==> config.mk <==
export PLATFORM = ihp-sg13g2
export DESIGN_NAME = ball_ctl
export DESIGN_NICKNAME = d
export VERILOG_FILES = /design/src/rtl/ball_ctl.sv
export SDC_FILE = /design/constraint.sdc
export NUM_CORES = 1
export LEC_CHECK = 0
export BUFFER_PORTS_ARGS = -buffer_cell sg13g2_buf_2
export CORE_MARGIN = 20
export CORE_UTILIZATION = 37
export DETAILED_ROUTE_END_ITERATION = 8
export GPL_TIMING_DRIVEN = 1
export PLACE_DENSITY_LB_ADDON = 0.05
export SLEW_MARGIN = 10
export SYNTH_ARGS = -nofsm -noshare
export SYNTH_HDL_FRONTEND = slang
export SYNTH_SLANG_ARGS = --single-unit
==> constraint.sdc <==
create_clock -name pclk -period 3.2 [get_ports pclk]
set_input_delay 0.48 -clock pclk [delete_from_list [all_inputs] [get_ports pclk]]
set_output_delay 0.48 -clock pclk [all_outputs]
set_load 0.02 [all_outputs]
==> src/rtl/ball_ctl.sv <==
// ball_ctl: ball motion controller for the Arkanoid game.
// The ball rides on the paddle (HOLD) until a rising edge of the mouse
// button launches it (MOVE). It then moves one pixel diagonally per step
// tick and bounces off the side walls, the ceiling and the paddle. Reaching
// the bottom edge raises a one-cycle loss pulse (LOST), after which the
// ball returns to the paddle.
// Optional build macro: BALL_SPEEDUP_EN -- every paddle bounce shortens
// the step period by SPEEDUP_STEP cycles, never below MIN_DIV.
module ball_ctl #(
    parameter int SCREEN_W     = 800,
    parameter int SCREEN_H     = 600,
    parameter int BALL_SIZE    = 10,
    parameter int PADDLE_W     = 100,
    parameter int STEP_DIV     = 100_000,
    parameter int SPEEDUP_STEP = 2_000,
    parameter int MIN_DIV      = 20_000
) (
    input  logic        pclk,
    input  logic        reset_n,
    input  logic [11:0] paddle_xpos,
    input  logic [11:0] paddle_ypos,
    input  logic        launch,
    output logic [11:0] ball_xpos,
    output logic [11:0] ball_ypos,
    output logic        ball_active,
    output logic        ball_lost,
    output logic [1:0]  state_dbg
);

    typedef enum logic [1:0] {
        HOLD = 2'd0,
        MOVE = 2'd1,
        LOST = 2'd2
    } state_t;

`ifdef BALL_SPEEDUP_EN
    localparam bit SPEEDUP_ON = 1'b1;
`else
    localparam bit SPEEDUP_ON = 1'b0;
`endif

    // Geometry constants, all in the 12-bit wrapping pixel domain.
    localparam logic [11:0] HOLD_XOFF = 12'(PADDLE_W / 2 - BALL_SIZE / 2);
    localparam logic [11:0] BALL_H    = 12'(BALL_SIZE);
    localparam logic [11:0] PAD_W     = 12'(PADDLE_W);
    localparam logic [11:0] X_MAX     = 12'(SCREEN_W - BALL_SIZE);
    localparam logic [11:0] Y_MAX     = 12'(SCREEN_H - BALL_SIZE);
    localparam logic [11:0] X_RESET   = 12'(SCREEN_W / 2 - BALL_SIZE / 2);
    localparam logic [16:0] DIV_INIT  = 17'(STEP_DIV);
    localparam logic [16:0] DIV_STEP  = 17'(SPEEDUP_STEP);
    localparam logic [16:0] DIV_MIN   = 17'(MIN_DIV);

    state_t      state_q, state_d;
    logic [11:0] x_q, x_d;
    logic [11:0] y_q, y_d;
    logic        dx_right_q, dx_right_d;   // 1: moving right (+1), 0: left (-1)
    logic        dy_down_q, dy_down_d;     // 1: moving down (+1), 0: up (-1)
    logic [16:0] div_q, div_d;
    logic [16:0] cnt_q, cnt_d;
    logic        launch_q;
    // armed_q is set once the button has been seen released, so a button
    // held through reset cannot launch the ball on its own.
    logic        armed_q, armed_d;

    logic        launch_edge;
    logic        step;
    logic        paddle_hit;
    logic        ndx_right;
    logic        ndy_down;
    logic        lose;
    logic [16:0] div_sat;
    logic [16:0] div_next;

    assign launch_edge = launch & ~launch_q & armed_q;
    assign step        = (cnt_q == 17'd0);

    // Bounce evaluation on the current position; each rule looks at the
    // direction held before this step so corner hits flip both components.
    always_comb begin
        ndx_right  = dx_right_q;
        ndy_down   = dy_down_q;
        paddle_hit = 1'b0;
        if ((x_q == 12'd0) && !dx_right_q) begin
            ndx_right = 1'b1;
        end
        if ((x_q == X_MAX) && dx_right_q) begin
            ndx_right = 1'b0;
        end
        if ((y_q == 12'd0) && !dy_down_q) begin
            ndy_down = 1'b1;
        end
        if (dy_down_q && ((y_q + BALL_H) == paddle_ypos) &&
            ((x_q + BALL_H) > paddle_xpos) && (x_q < (paddle_xpos + PAD_W))) begin
            paddle_hit = 1'b1;
            ndy_down   = 1'b0;
        end
        lose = ndy_down && (y_q == Y_MAX);
    end

    // Divider update on a paddle hit: saturating decrement when speedup is on.
    always_comb begin
        div_sat  = (div_q >= (DIV_MIN + DIV_STEP)) ? (div_q - DIV_STEP) : DIV_MIN;
        div_next = div_q;
        if (SPEEDUP_ON && paddle_hit) begin
            div_next = div_sat;
        end
    end

    // Next-state and datapath update for HOLD / MOVE / LOST.
    always_comb begin
        state_d    = state_q;
        x_d        = x_q;
        y_d        = y_q;
        dx_right_d = dx_right_q;
        dy_down_d  = dy_down_q;
        div_d      = div_q;
        cnt_d      = cnt_q;
        armed_d    = armed_q | ~launch;
        case (state_q)
            HOLD: begin
                x_d = paddle_xpos + HOLD_XOFF;
                y_d = paddle_ypos - BALL_H;
                if (launch_edge) begin
                    state_d    = MOVE;
                    dx_right_d = 1'b1;
                    dy_down_d  = 1'b0;
                    cnt_d      = div_q - 17'd1;
                end
            end
            MOVE: begin
                if (step) begin
                    dx_right_d = ndx_right;
                    dy_down_d  = ndy_down;
                    div_d      = div_next;
                    cnt_d      = div_next - 17'd1;
                    if (lose) begin
                        state_d = LOST;
                    end else begin
                        x_d = ndx_right ? (x_q + 12'd1) : (x_q - 12'd1);
                        y_d = ndy_down  ? (y_q + 12'd1) : (y_q - 12'd1);
                    end
                end else begin
                    cnt_d = cnt_q - 17'd1;
                end
            end
            LOST: begin
                state_d    = HOLD;
                div_d      = DIV_INIT;
                dx_right_d = 1'b1;
                dy_down_d  = 1'b0;
                x_d        = paddle_xpos + HOLD_XOFF;
                y_d        = paddle_ypos - BALL_H;
            end
            default: begin
                state_d = HOLD;
            end
        endcase
    end

    // State and datapath registers with asynchronous active-low reset.
    always_ff @(posedge pclk or negedge reset_n) begin
        if (!reset_n) begin
            state_q    <= HOLD;
            x_q        <= X_RESET;
            y_q        <= 12'd0;
            dx_right_q <= 1'b1;
            dy_down_q  <= 1'b0;
            div_q      <= DIV_INIT;
            cnt_q      <= 17'd0;
            launch_q   <= 1'b0;
            armed_q    <= 1'b0;
        end else begin
            state_q    <= state_d;
            x_q        <= x_d;
            y_q        <= y_d;
            dx_right_q <= dx_right_d;
            dy_down_q  <= dy_down_d;
            div_q      <= div_d;
            cnt_q      <= cnt_d;
            launch_q   <= launch;
            armed_q    <= armed_d;
        end
    end

    assign ball_xpos   = x_q;
    assign ball_ypos   = y_q;
    assign ball_active = (state_q == MOVE);
    assign ball_lost   = (state_q == LOST);
    assign state_dbg   = state_q;

endmodule
-- Yosys cells after proc, flatten, opt, wreduce, memory -nomap -nowiden
Index checks and enable logic that the tools add are counted.
- bits in registers: 47
- bits of input ports: 27
- output and inout bits: 28
- word-level logic and storage cells: 80
- $add $sub $neg: 10
- $lt $le $gt $ge: 2
- eq/ne operators: 9
- muxes and demuxes: 25
- bitwise gates (word level): 5
- reductions and logical operators: 21
- operator list (cell ; count):
    $mux 12 ; 6
    $pmux 12 s2 ; 2
    $mux 17 ; 2
    $pmux 17 s2 ; 1
    $add 12x1->12 const B ; 2
    $add 12x4->12 const B ; 2
    $eq 12x10->1 const B ; 2
    $logic_not 12->1 ; 2
    $sub 12x1->12 const B ; 2
    $logic_not 17->1 ; 1
    $sub 17x1->17 const B ; 1
    $add 12x6->12 const B ; 1
    $add 12x7->12 const B ; 1
    $eq 12x12->1 ; 1
    $gt 12x12->1 ; 1
    $lt 12x12->1 ; 1
    $sub 12x4->12 const B ; 1
    $reduce_and 3->1 ; 3
    $mux 1 ; 8
    $logic_and 1x1->1 ; 7
    $mux 2 ; 3
    $pmux 1 s3 ; 2
    $ne 2x1->1 const B ; 2
    $ne 2x2->1 const B ; 2
    other kinds (12) ; 16

-- Logic depth before layout (Yosys ltp)
Gate-level depths: netlist (run 1).
- depth in word-level cells: 10
- gate-level depth with buffers: 16
- mapped depth without buffers: 11

-- Least setup slack after synthesis (run 1)
No wires, ideal clock.
- path type: input to register
- start: input paddle_xpos[4]
- end: register y_q[3] (netlist: ball_ypos[3])
- setup time: 0.127 ns
- arrival time: 2.134 ns
- required time: 3.073 ns
- setup slack: 0.939 ns
- stages on the path: 14
- buffers on the path: 3
- cell sequence: buf_1 -> nand3_1 -> a21oi_1 -> nand2_1 -> xor2_1 -> a221oi_1 -> nand4_1 -> a221oi_1 -> a21o_1 -> buf_8 -> buf_16 -> mux2_1 -> a21o_1 -> a22oi_1
- cells in the longest elaborated chain, start to end: 8
- elaborated cells between the ends (all ways): 13
- classes of those cells: add/sub (1); order compare (2); eq/ne (1); mux (5); reduce/logical (4)
- RTL lines (item ; RTL line ; text):
    start, declared ; 20 ; input logic [11:0] paddle_xpos,
    $add 12x7->12 / $gt 12x12->1 (equally long branches) ; 93 ; ((x_q + BALL_H) > paddle_xpos) && (x_q < (paddle_xpos + PAD_W))) begin
    $lt 12x12->1 / $logic_and 1x1->1 (equally long branches) ; 93, 92 ;
    $logic_and 1x1->1 * ; 93 ;
    $mux 1 * ; 92 ; if (dy_down_q && ((y_q + BALL_H) == paddle_ypos) &&
    $mux 12 ; 140 ; y_d = ndy_down ? (y_q + 12'd1) : (y_q - 12'd1);
    $mux 12 ; 136 ; if (lose) begin
    $mux 12 ; 131 ; if (step) begin
    $pmux 12 s2 ; 119 ; case (state_q)
    end signal, assigned ; 175 ; y_q <= y_d;
    end, declared ; 55 ; logic [11:0] y_q, y_d;
Every way passes the cells marked *; elsewhere a longest branch is shown, timed or not. The select of a mux whose other input is x is not followed.
A chain may end at the register's enable or synchronous reset.

-- Worst setup path after layout (run 1)
- start: register x_q[1] (netlist: ball_xpos[1])
- end: register y_q[10] (netlist: ball_ypos[10])
- cells in the longest elaborated chain, start to end: 9
- elaborated cells between the ends (all ways): 13
- classes of those cells: add/sub (1); order compare (2); eq/ne (1); mux (5); reduce/logical (4)
- RTL lines (item ; RTL line ; text):
    start, declared ; 54 ; logic [11:0] x_q, x_d;
    start signal, assigned ; 164 ; x_q <= X_RESET;
    start signal, assigned ; 174 ; x_q <= x_d;
    $add 12x4->12 ; 93 ;
    $gt 12x12->1 ; 93 ;
    $logic_and 1x1->1 ; 92 ;
    $logic_and 1x1->1 * ; 93 ;
    $mux 1 * ; 92 ;
    $mux 12 ; 140 ;
    $mux 12 ; 136 ;
    $mux 12 ; 131 ;
    $pmux 12 s2 ; 119 ;
Marks and branches as above.

==> results.yml, run 1 <==
hold_path:
  holdPathStages: 1
  min_path_type: "register to register"
  hp-start: "armed_q"
  whs_endpoint: "armed_q"
final_layout:
  drive_gt1_share_pct: 9.264
  diodes: 0
  seqCellArea_um2: 2302
  final_common_cell: "o21ai_1"
  multi_input_area_um2: 5472
  layout_common_cells: "o21ai_1, nand2_1, nor2_1, buf_2, buf_1"
  finalNonFillerCells: 734
  nets: 762
  fill_cells: 1514
  areaGrowthSynthToFinish_pct: 5.183
timing:
  hold_slack_ns: 0.2855
  rsz0062_at_grt: "false"
  tns_ns: 0
  slew_headroom_pct: 85.36
  worstMarginPinSlew_ns: 0.3671
  drv_fanout: 0
  finalSetupViolations: 0
  fmax_ghz: 0.3414
  slew_violations: 0
  clock_skew_ns: 0.004702
  hold_viol_final: 0
  fin_crit_sh_pct: 91.55
  post-route-min-period_ns: 2.929
worst_setup_path:
  critPathLaunchType: "register"
  worstRegToRegCells: 12
  ff2ff_setup_slack_ns: 0.27
  critPathMaxFanout: 7
  worstPathArrival_ns: 2.98
  slowest_delay_ns: 0.33
  path_cells: "nand2b_2 > a21o_1 > nor4_1 > mux2_1 > nor2_1 > nand4_1 > a221oi_1 > a21o_1 > buf_1 > mux2_1 > o21ai_1 > a22oi_1"
  cpMaxStageDelayCell: "a21o_1"
  critPathKind: "register to register"
  critPathRequiredTime_ns: 3.25
  timing.rr.start: "ball_xpos[1]"
  reg2reg_to: "ball_ypos[10]"
  cp-end-kind: "register"
clock_tree:
  cts_made_buffers: 9
  clockBufferDepth: 2
  cts.sinks: 47
  clk_pin_slew_ns: 0.03
  htreeDepth: 3
  post-cts-setup-buffers: 0
  insertion_delay_ns: 0.18
  post_cts_resized: 0
  cts_tree: "done"
  clockRootBuffer: "buf_8"
  postCtsHoldBufs: 0
detailed_routing:
  finalWirelength_um: 19690
  vias: 4709
  drc: 0
  dr.first_iter.drc_count: 257
  routedWlPerCell_um: 26.83
  drt_first_pass_iters: 4
  antenna_left: 0
  vias_per_cell: 6.416
outcome:
  status: "finished, final reports clean"
floorplanning:
  taps: 0
  initial_utilization_pct: 38.39
  ioPinCount: 55
  fp.dieArea_um2: 37080
  core_area_um2: 22430
  rows: 39
  die_y_um: 192.6
  chipWidth_um: 192.6
synth:
  ys.warnings.count: 1
  netlist_top_cells_area: "dfrbpq_1, o21ai_1, xnor2_1, nand2_1, nor2_1"
  synth_nets: 706
  synth.top_cell.area_share_pct: 26.74
  yosys.cell_types.count: 35
  synth_area_leader_cell: "dfrbpq_1"
  postSynthAreaPerCell_um2: 12.68
  ys_ff_latch: 47
  synth_area_um2: 8611
  syn_inst: 679
  ys_seq_area_share_pct: 26.74
placed_design:
  dpl.hpwl_um: 15830
  place.gp.congestion: 0.4963
  io_buffer_count: 54
  dp.cells: 724
flow_run:
  max_cap_viol_count: 0
pwr:
  p_leak_uw: 0.8559
  power_density_nw_per_um2: 313.0
  vdd_drop_max_uv: 8395
  report.power.total_uw: 2835
global_routing:
  grt-ovfl-total: 0
  antenna_found_initial: 0
  grt_max_degree: 9
  grt_pass1_wl_um: 31790
  grt_pass1_vias: 4983
  grt_usage_pct: 7.370
-- worst max-delay path by stage --
| stage | start | to | slack (ns) | cells after the start |
|---|---|---|---|---|
| 6_report | ball_xpos[1] | ball_ypos[10] | 0.27 | 12 |
| 5_1_grt | ball_xpos[1] | ball_ypos[10] | 0.06 | 12 |
| 4_1_cts | ball_xpos[1] | ball_ypos[10] | 0.29 | 12 |
| 3_5_place_dp | paddle_xpos[4] | ball_ypos[10] | 0.22 | 13 |
| 3_3_place_gp | paddle_xpos[4] | ball_ypos[11] | 0.24 | 13 |
| 2_1_floorplan | paddle_xpos[4] | ball_ypos[3] | 0.94 | 14 |
-- logic make-up after synthesis --
kind of cell | Yosys count | synth area share (%)
AND/OR/NAND/NOR | 301 | 31.50
AO/OA/AOI/OAI | 168 | 20.20
buffers and inverters | 97 | 9.715
XOR/XNOR | 49 | 8.261
flip-flops | 47 | 26.74
multiplexers | 17 | 3.582
-- power by group --
group / internal, uW / switching [uW]
Clock: 208 / 160
Sequential: 1030 / 155
Combinational: 497 / 790
-- synth_stat cells, drive strengths merged --
cell	number
a21o	27
a21oi	38
a221oi	12
a22oi	26
and2	15
and3	4
and4	5
buf	62
dfrbpq	47
inv	35
mux2	17
nand2	59
nand2b	23
nand3	36
nand3b	4
nand4	12
nor2	55
nor2b	17
nor3	33
nor4	13
o21ai	65
or2	11
or3	9
or4	5
xnor2	32
xor2	17
-- flip-flops by register name, summed over array words and instances, names as in the netlist --
signal      flops
armed_q         1
cnt_q          17
launch_q        1
dx_right_q      1
ball_ypos      12
ball_xpos      12
state_dbg       2
dy_down_q       1
-- layout make-up --
type | instances | share of cell area (%)
Multi-Input combinational cell | 535 | 60.42
Sequential cell | 47 | 25.42
Timing Repair Buffer | 107 | 9.655
Clock buffer | 9 | 2.344
Inverter | 35 | 2.103
Clock inverter | 1 | 0.06010
-- critical path, delay by kind of cell (launching register included) --
kind	cells	cell delay [ns]
simple gates	4	0.79
flops	1	0.24
mux	2	0.49
buf+inv	1	0.23
compound gates	5	1.06
-- per-layer routing --
layer	GRT usage, %	wire length [um]	vias up
Metal1	-	-	2504
Metal5	0	0	-
Metal3	13.03	9619	43
Metal4	0	186	0
Metal2	16.83	9885	2162
-- through the flow --
step	instance area (um^2)	setup WS, ns	util, %
after floorplan	8611	0.9389	-
after global placement	8840	0.2425	39.41
after detailed placement	8840	0.2244	39.41
after CTS	9057	0.2941	40.38
after global routing	9057	0.05707	40.38
final	9057	0.2705	40.38
(Power assumes the default switching activity.)
==> run 2, diff against run 1 <==
Settings changed: CORE_MARGIN 20 to default, SKIP_LAST_GASP from default to 1.
Clock period 3.2 ns to 2.74 ns, I/O delays scaled along.
==> results.yml, run 2 (synthesis results as in run 1) <==
outcome:
  status: "finished, final reports clean"
global_routing:
  grt_max_degree: 9
  grt-ovfl-total: 0
  grt_usage_pct: 7.645
  grt_pass1_wl_um: 31780
  antenna_found_initial: 0
  grt_pass1_vias: 4922
final_layout:
  diodes: 0
  drive_gt1_share_pct: 9.933
  stdcell_area_um2: 9168
  nets: 773
  final_common_cell: "o21ai_1"
  finalNonFillerCells: 745
  areaGrowthSynthToFinish_pct: 6.469
  fill_cells: 1486
  largest_register_ff_count: 17
  layout_common_cells: "o21ai_1, buf_1, nand2_1, buf_2, nor2_1"
  regMostFlops: "cnt_q"
worst_setup_path:
  reg2reg_to: "ball_xpos[2]"
  cp-end-kind: "register"
  ff2ff_setup_slack_ns: 0.25
  critPathLaunchType: "register"
  worstPathArrival_ns: 2.54
  critPathMaxFanout: 8
  worstRegToRegCells: 13
  timing.rr.start: "ball_xpos[1]"
  critPathKind: "register to register"
  critPathRequiredTime_ns: 2.78
timing:
  post-route-min-period_ns: 2.492
  fin_crit_sh_pct: 90.96
  hold_viol_final: 0
  clock_skew_ns: 0.004979
  slew_violations: 0
  finalSetupViolations: 0
  worstMarginPinSlew_ns: 0.3497
  fmax_ghz: 0.4012
  slew_headroom_pct: 86.05
  setup_ws_ns: 0.2476
  rsz0062_at_grt: "false"
  drv_fanout: 0
  tns_ns: 0
detailed_routing:
  antenna_left: 0
  finalWirelength_um: 20090
  dr.first_iter.drc_count: 282
  routedWlPerCell_um: 26.97
  vias: 4880
  vias_per_cell: 6.550
  drt_first_pass_iters: 4
  drc: 0
placed_design:
  pre_cts_slack_ns: 0.07318
  place.gp.congestion: 0.4755
  dpl.hpwl_um: 16150
  io_buffer_count: 54
  dpl_cell_area_um2: 8916
  dp.cells: 732
floorplanning:
  taps: 0
  core_area_um2: 22430
  die_y_um: 187.6
  rows: 39
  initial_utilization_pct: 38.39
  chipWidth_um: 187.6
  fp.dieArea_um2: 35180
  ioPinCount: 55
flow_run:
  max_cap_viol_count: 0
clock_tree:
  clockBufferDepth: 2
  clockRootBuffer: "buf_8"
  cts.sinks: 47
  insertion_delay_ns: 0.18
  clk_pin_slew_ns: 0.03
  cts_tree: "done"
  cts_made_buffers: 9
  htreeDepth: 3
hold_path:
  hp-start: "armed_q"
  holdPathStages: 1
  min_path_type: "register to register"
  whs_endpoint: "armed_q"
pwr:
  p_leak_uw: 0.8563
  vdd_drop_max_uv: 25990
  report.power.total_uw: 3350
  power_density_nw_per_um2: 365.4
-- run 2: worst max-delay path by stage --
| stage | startpoint | end | slack [ns] | cells after the start |
|---|---|---|---|---|
| after floorplan | paddle_xpos[4] | ball_ypos[3] | 0.55 | 14 |
| after global placement | paddle_xpos[2] | ball_ypos[6] | 0.11 | 15 |
| after detailed placement | ball_xpos[1] | ball_ypos[6] | 0.07 | 12 |
| after CTS | ball_xpos[1] | ball_ypos[6] | 0.05 | 12 |
| after global routing | ball_xpos[1] | ball_xpos[2] | 0.01 | 13 |
| final | ball_xpos[1] | ball_xpos[2] | 0.25 | 13 |
-- run 2: cell type report --
type | instances | area [um^2] | area share, %
inverters | 35 | 190.5 | 2.078
repair buffers | 118 | 972.5 | 10.61
clock buffers | 9 | 212.3 | 2.315
clock inverters | 1 | 5.443 | 0.05937
flip-flops and latches | 47 | 2302 | 25.11
multi-input cells | 535 | 5485 | 59.83
-- run 2: metal layers --
metal / wire (um) / vias up / global-route usage, % / part of all wire [%]
Metal3: 9609 / 86 / 12.94 / 48
Metal2: 9897 / 2269 / 18.18 / 49
Metal5: 0 / - / 0 / 0
Metal1: - / 2525 / - / -
Metal4: 582 / 0 / 0 / 2.9
-- run 2: critical path, cell delays in order, from the launching register on --
cell and delay (ns):
dfrbpq_1 0.21, nand2b_2 0.20, a21o_1 0.24, nor4_2 0.19, mux2_1 0.24, nor2_1 0.10
nand4_1 0.13, a221oi_1 0.22, nand2b_1 0.14, and2_1 0.18, buf_4 0.16, buf_1 0.17
o21ai_1 0.08, a22oi_1 0.09
-- run 2: repair_timing --
item | 4_1_cts | 5_1_grt
setup endpoints to repair | 0 | 12
gates resized for setup | 0 | 2
setup buffers | 0 | 3
hold buffers | 0 | 0
-- run 2: stage by stage --
step	hold slack, ns	util [%]
global route	0.3072	40.87
finish	0.2898	40.87
floorplan	0.2622	-
CTS	0.2885	40.72
detailed placement	0.2794	39.75
global placement	0.2744	39.75
-- run 2: power breakdown --
group / internal [uW] / switching [uW] / total [uW]
sequential: 1200 / 163 / 1360
combinational: 599 / 969 / 1570
clock: 243 / 178 / 422
==> run 3, diff against run 2 <==
Settings changed: ABC_AREA from default to 1, PLACE_DENSITY_LB_ADDON 0.05 to 0.08.
==> results.yml, run 3 <==
clock_tree:
  clockBufferDepth: 2
  htreeDepth: 3
  postCtsHoldBufs: 0
  clockRootBuffer: "buf_8"
  clk_pin_slew_ns: 0.03
  cts_tree: "done"
  cts.sinks: 47
  cts_made_buffers: 9
  insertion_delay_ns: 0.18
detailed_routing:
  antenna_left: 0
  drt_first_pass_iters: 4
  dr.first_iter.drc_count: 243
  routedWlPerCell_um: 22.15
  drc: 0
  vias_per_cell: 5.647
  finalWirelength_um: 18100
  vias: 4614
floorplanning:
  ioPinCount: 55
  chipWidth_um: 182.0
  taps: 0
  fp.dieArea_um2: 33110
  core_area_um2: 21030
  initial_utilization_pct: 38.01
  rows: 38
  die_y_um: 182.0
timing:
  worstMarginPinSlew_ns: 0.2535
  slew_violations: 0
  hold_viol_final: 0
  slew_headroom_pct: 89.89
  fin_crit_sh_pct: 95.67
  post-route-min-period_ns: 2.621
  fmax_ghz: 0.3815
  drv_fanout: 0
  tns_ns: 0
  finalSetupViolations: 0
  rsz0062_at_grt: "true"
  clock_skew_ns: 0.006037
worst_setup_path:
  reg2reg_to: "ball_ypos[9]"
  worstRegToRegCells: 28
  worstPathArrival_ns: 2.68
  critPathMostFrequentCell: "nand2_2"
  critPathLaunchType: "register"
  critPathRequiredTime_ns: 2.80
  critPathMaxFanout: 4
  cpMaxStageDelayCell: "dfrbpq_2"
  slowest_delay_ns: 0.21
  critPathKind: "register to register"
  timing.rr.start: "ball_xpos[1]"
  ff2ff_setup_slack_ns: 0.12
  cp-end-kind: "register"
global_routing:
  grt-ovfl-total: 0
  grt_usage_pct: 7.509
  antenna_found_initial: 0
  grt_max_degree: 9
  grt_pass1_vias: 4830
  grt_pass1_wl_um: 29210
final_layout:
  regMostFlops: "cnt_q"
  areaGrowthSynthToFinish_pct: 14.67
  layout_common_cells: "nand2_1, inv_1, nor2_1, buf_1, o21ai_1"
  diodes: 0
  final_util_pct: 43.58
  stdcell_area_um2: 9165
  fill_cells: 1416
  final_common_cell: "nand2_1"
  largest_register_ff_count: 17
  finalNonFillerCells: 817
  seqCellArea_um2: 2313
  nets: 845
  drive_gt1_share_pct: 15.42
  multi_input_area_um2: 4966
synth:
  synth_common_cells: "nand2_1, inv_1, nor2_1"
  ys.warnings.count: 1
  yosys.cell_types.count: 30
  netlist_top_cells_area: "dfrbpq_1, nand2_1, xnor2_1, nor2_1, o21ai_1"
  synth.top_cell.area_share_pct: 28.81
  syn_inst: 696
  ys_seq_area_share_pct: 28.81
  synth_area_um2: 7992
  ys_ff_latch: 47
  synth_nets: 723
  synth_most_common_cell: "nand2_1"
  postSynthAreaPerCell_um2: 11.48
  synth_area_leader_cell: "dfrbpq_1"
  ys.flop_type: "dfrbpq_1"
hold_path:
  min_path_type: "register to register"
  holdPathStages: 1
  hp-start: "armed_q"
  whs_endpoint: "armed_q"
pwr:
  vdd_drop_max_uv: 1809
  power_density_nw_per_um2: 169.3
  p_leak_uw: 0.7649
  report.power.total_uw: 1551
outcome:
  status: "finished, final reports clean"
placed_design:
  place.gp.congestion: 0.5030
  dp.cells: 793
  dpl_cell_area_um2: 8760
  io_buffer_count: 54
  dpl.hpwl_um: 14850
flow_run:
  max_cap_viol_count: 0
-- run 3: cell count changes in the layout (fill, tap and decap cells not counted), moves of 18 or more --
| cell | delta |
|---|---|
| inv_1 | +54 |
| nand3_1 | +18 |
| nand2_1 | +57 |
| a21o_1 | -22 |
| a21oi_1 | +20 |
| nand2_2 | +22 |
| nor3_1 | -21 |
| nor2_1 | +24 |
-- run 3: kinds of logic (layout without fill, tap and decap cells) --
group / after synthesis / count (layout) / share of synthesized area (%)
simple gates: 338 / 338 / 35.08
compound gates: 139 / 139 / 16.52
xor+xnor: 55 / 55 / 9.989
buf+inv: 117 / 238 / 9.603
flops: 47 / 47 / 28.81
-- run 3: critical path, delay by kind of cell (launching register included) --
family,cells,cell delay [ns]
AO/OA/AOI/OAI,5,0.49
flip-flops,1,0.21
buffers and inverters,2,0.14
AND/OR/NAND/NOR,21,1.68
-- run 3: what timing repair did --
action | 4_1_cts | 5_1_grt
gates resized for setup | 0 | 23
endpoints found under the hold margin | 0 | 0
endpoints found under the setup margin | 0 | 24
setup buffers | 0 | 14
-- run 3: stage by stage --
stage / hold slack (ns) / worst slack [ns]
final: 0.2827 / 0.1186
after global routing: 0.3048 / -0.1178
after CTS: 0.2837 / 0.03148
after detailed placement: 0.2758 / -0.0006430
after global placement: 0.2743 / 0.05696
after floorplan: 0.2622 / 0.2164
-- run 3: worst max path at each step --
| stage | end | cells past startpoint | from | slack (ns) |
|---|---|---|---|---|
| floorplan | ball_ypos[11] | 25 | paddle_xpos[3] | 0.22 |
| global placement | ball_ypos[9] | 27 | paddle_xpos[4] | 0.06 |
| detailed placement | ball_ypos[9] | 28 | paddle_ypos[1] | -0.0006 |
| CTS | ball_ypos[11] | 27 | ball_xpos[1] | 0.03 |
| global route | ball_ypos[11] | 26 | ball_xpos[1] | -0.12 |
| finish | ball_ypos[9] | 28 | ball_xpos[1] | 0.12 |
-- run 3: area by class of cell --
| class | instances | share of cell area, % |
|---|---|---|
| Multi-Input combinational cell | 532 | 54.19 |
| Sequential cell | 47 | 25.24 |
| Clock inverter | 1 | 0.05939 |
| Clock buffer | 9 | 2.316 |
| Timing Repair Buffer | 135 | 12.43 |
| Inverter | 93 | 5.761 |
-- run 3: per-layer routing --
layer / wire length (um) / track usage [%] / vias up / share of wire, %
Metal3: 8192 / 12.34 / 54 / 45
Metal1: - / - / 2518 / -
Metal2: 9630 / 18.26 / 2040 / 53
Metal4: 234 / 0.08152 / 2 / 1.3
Metal5: 38 / 0 / - / 0.21
-- run 3: power breakdown --
part	total [uW]	internal (uW)	switching (uW)
sequential	911	901	9.22
combinational	219	88.3	130
clock	422	243	179
total	1550	1230	318
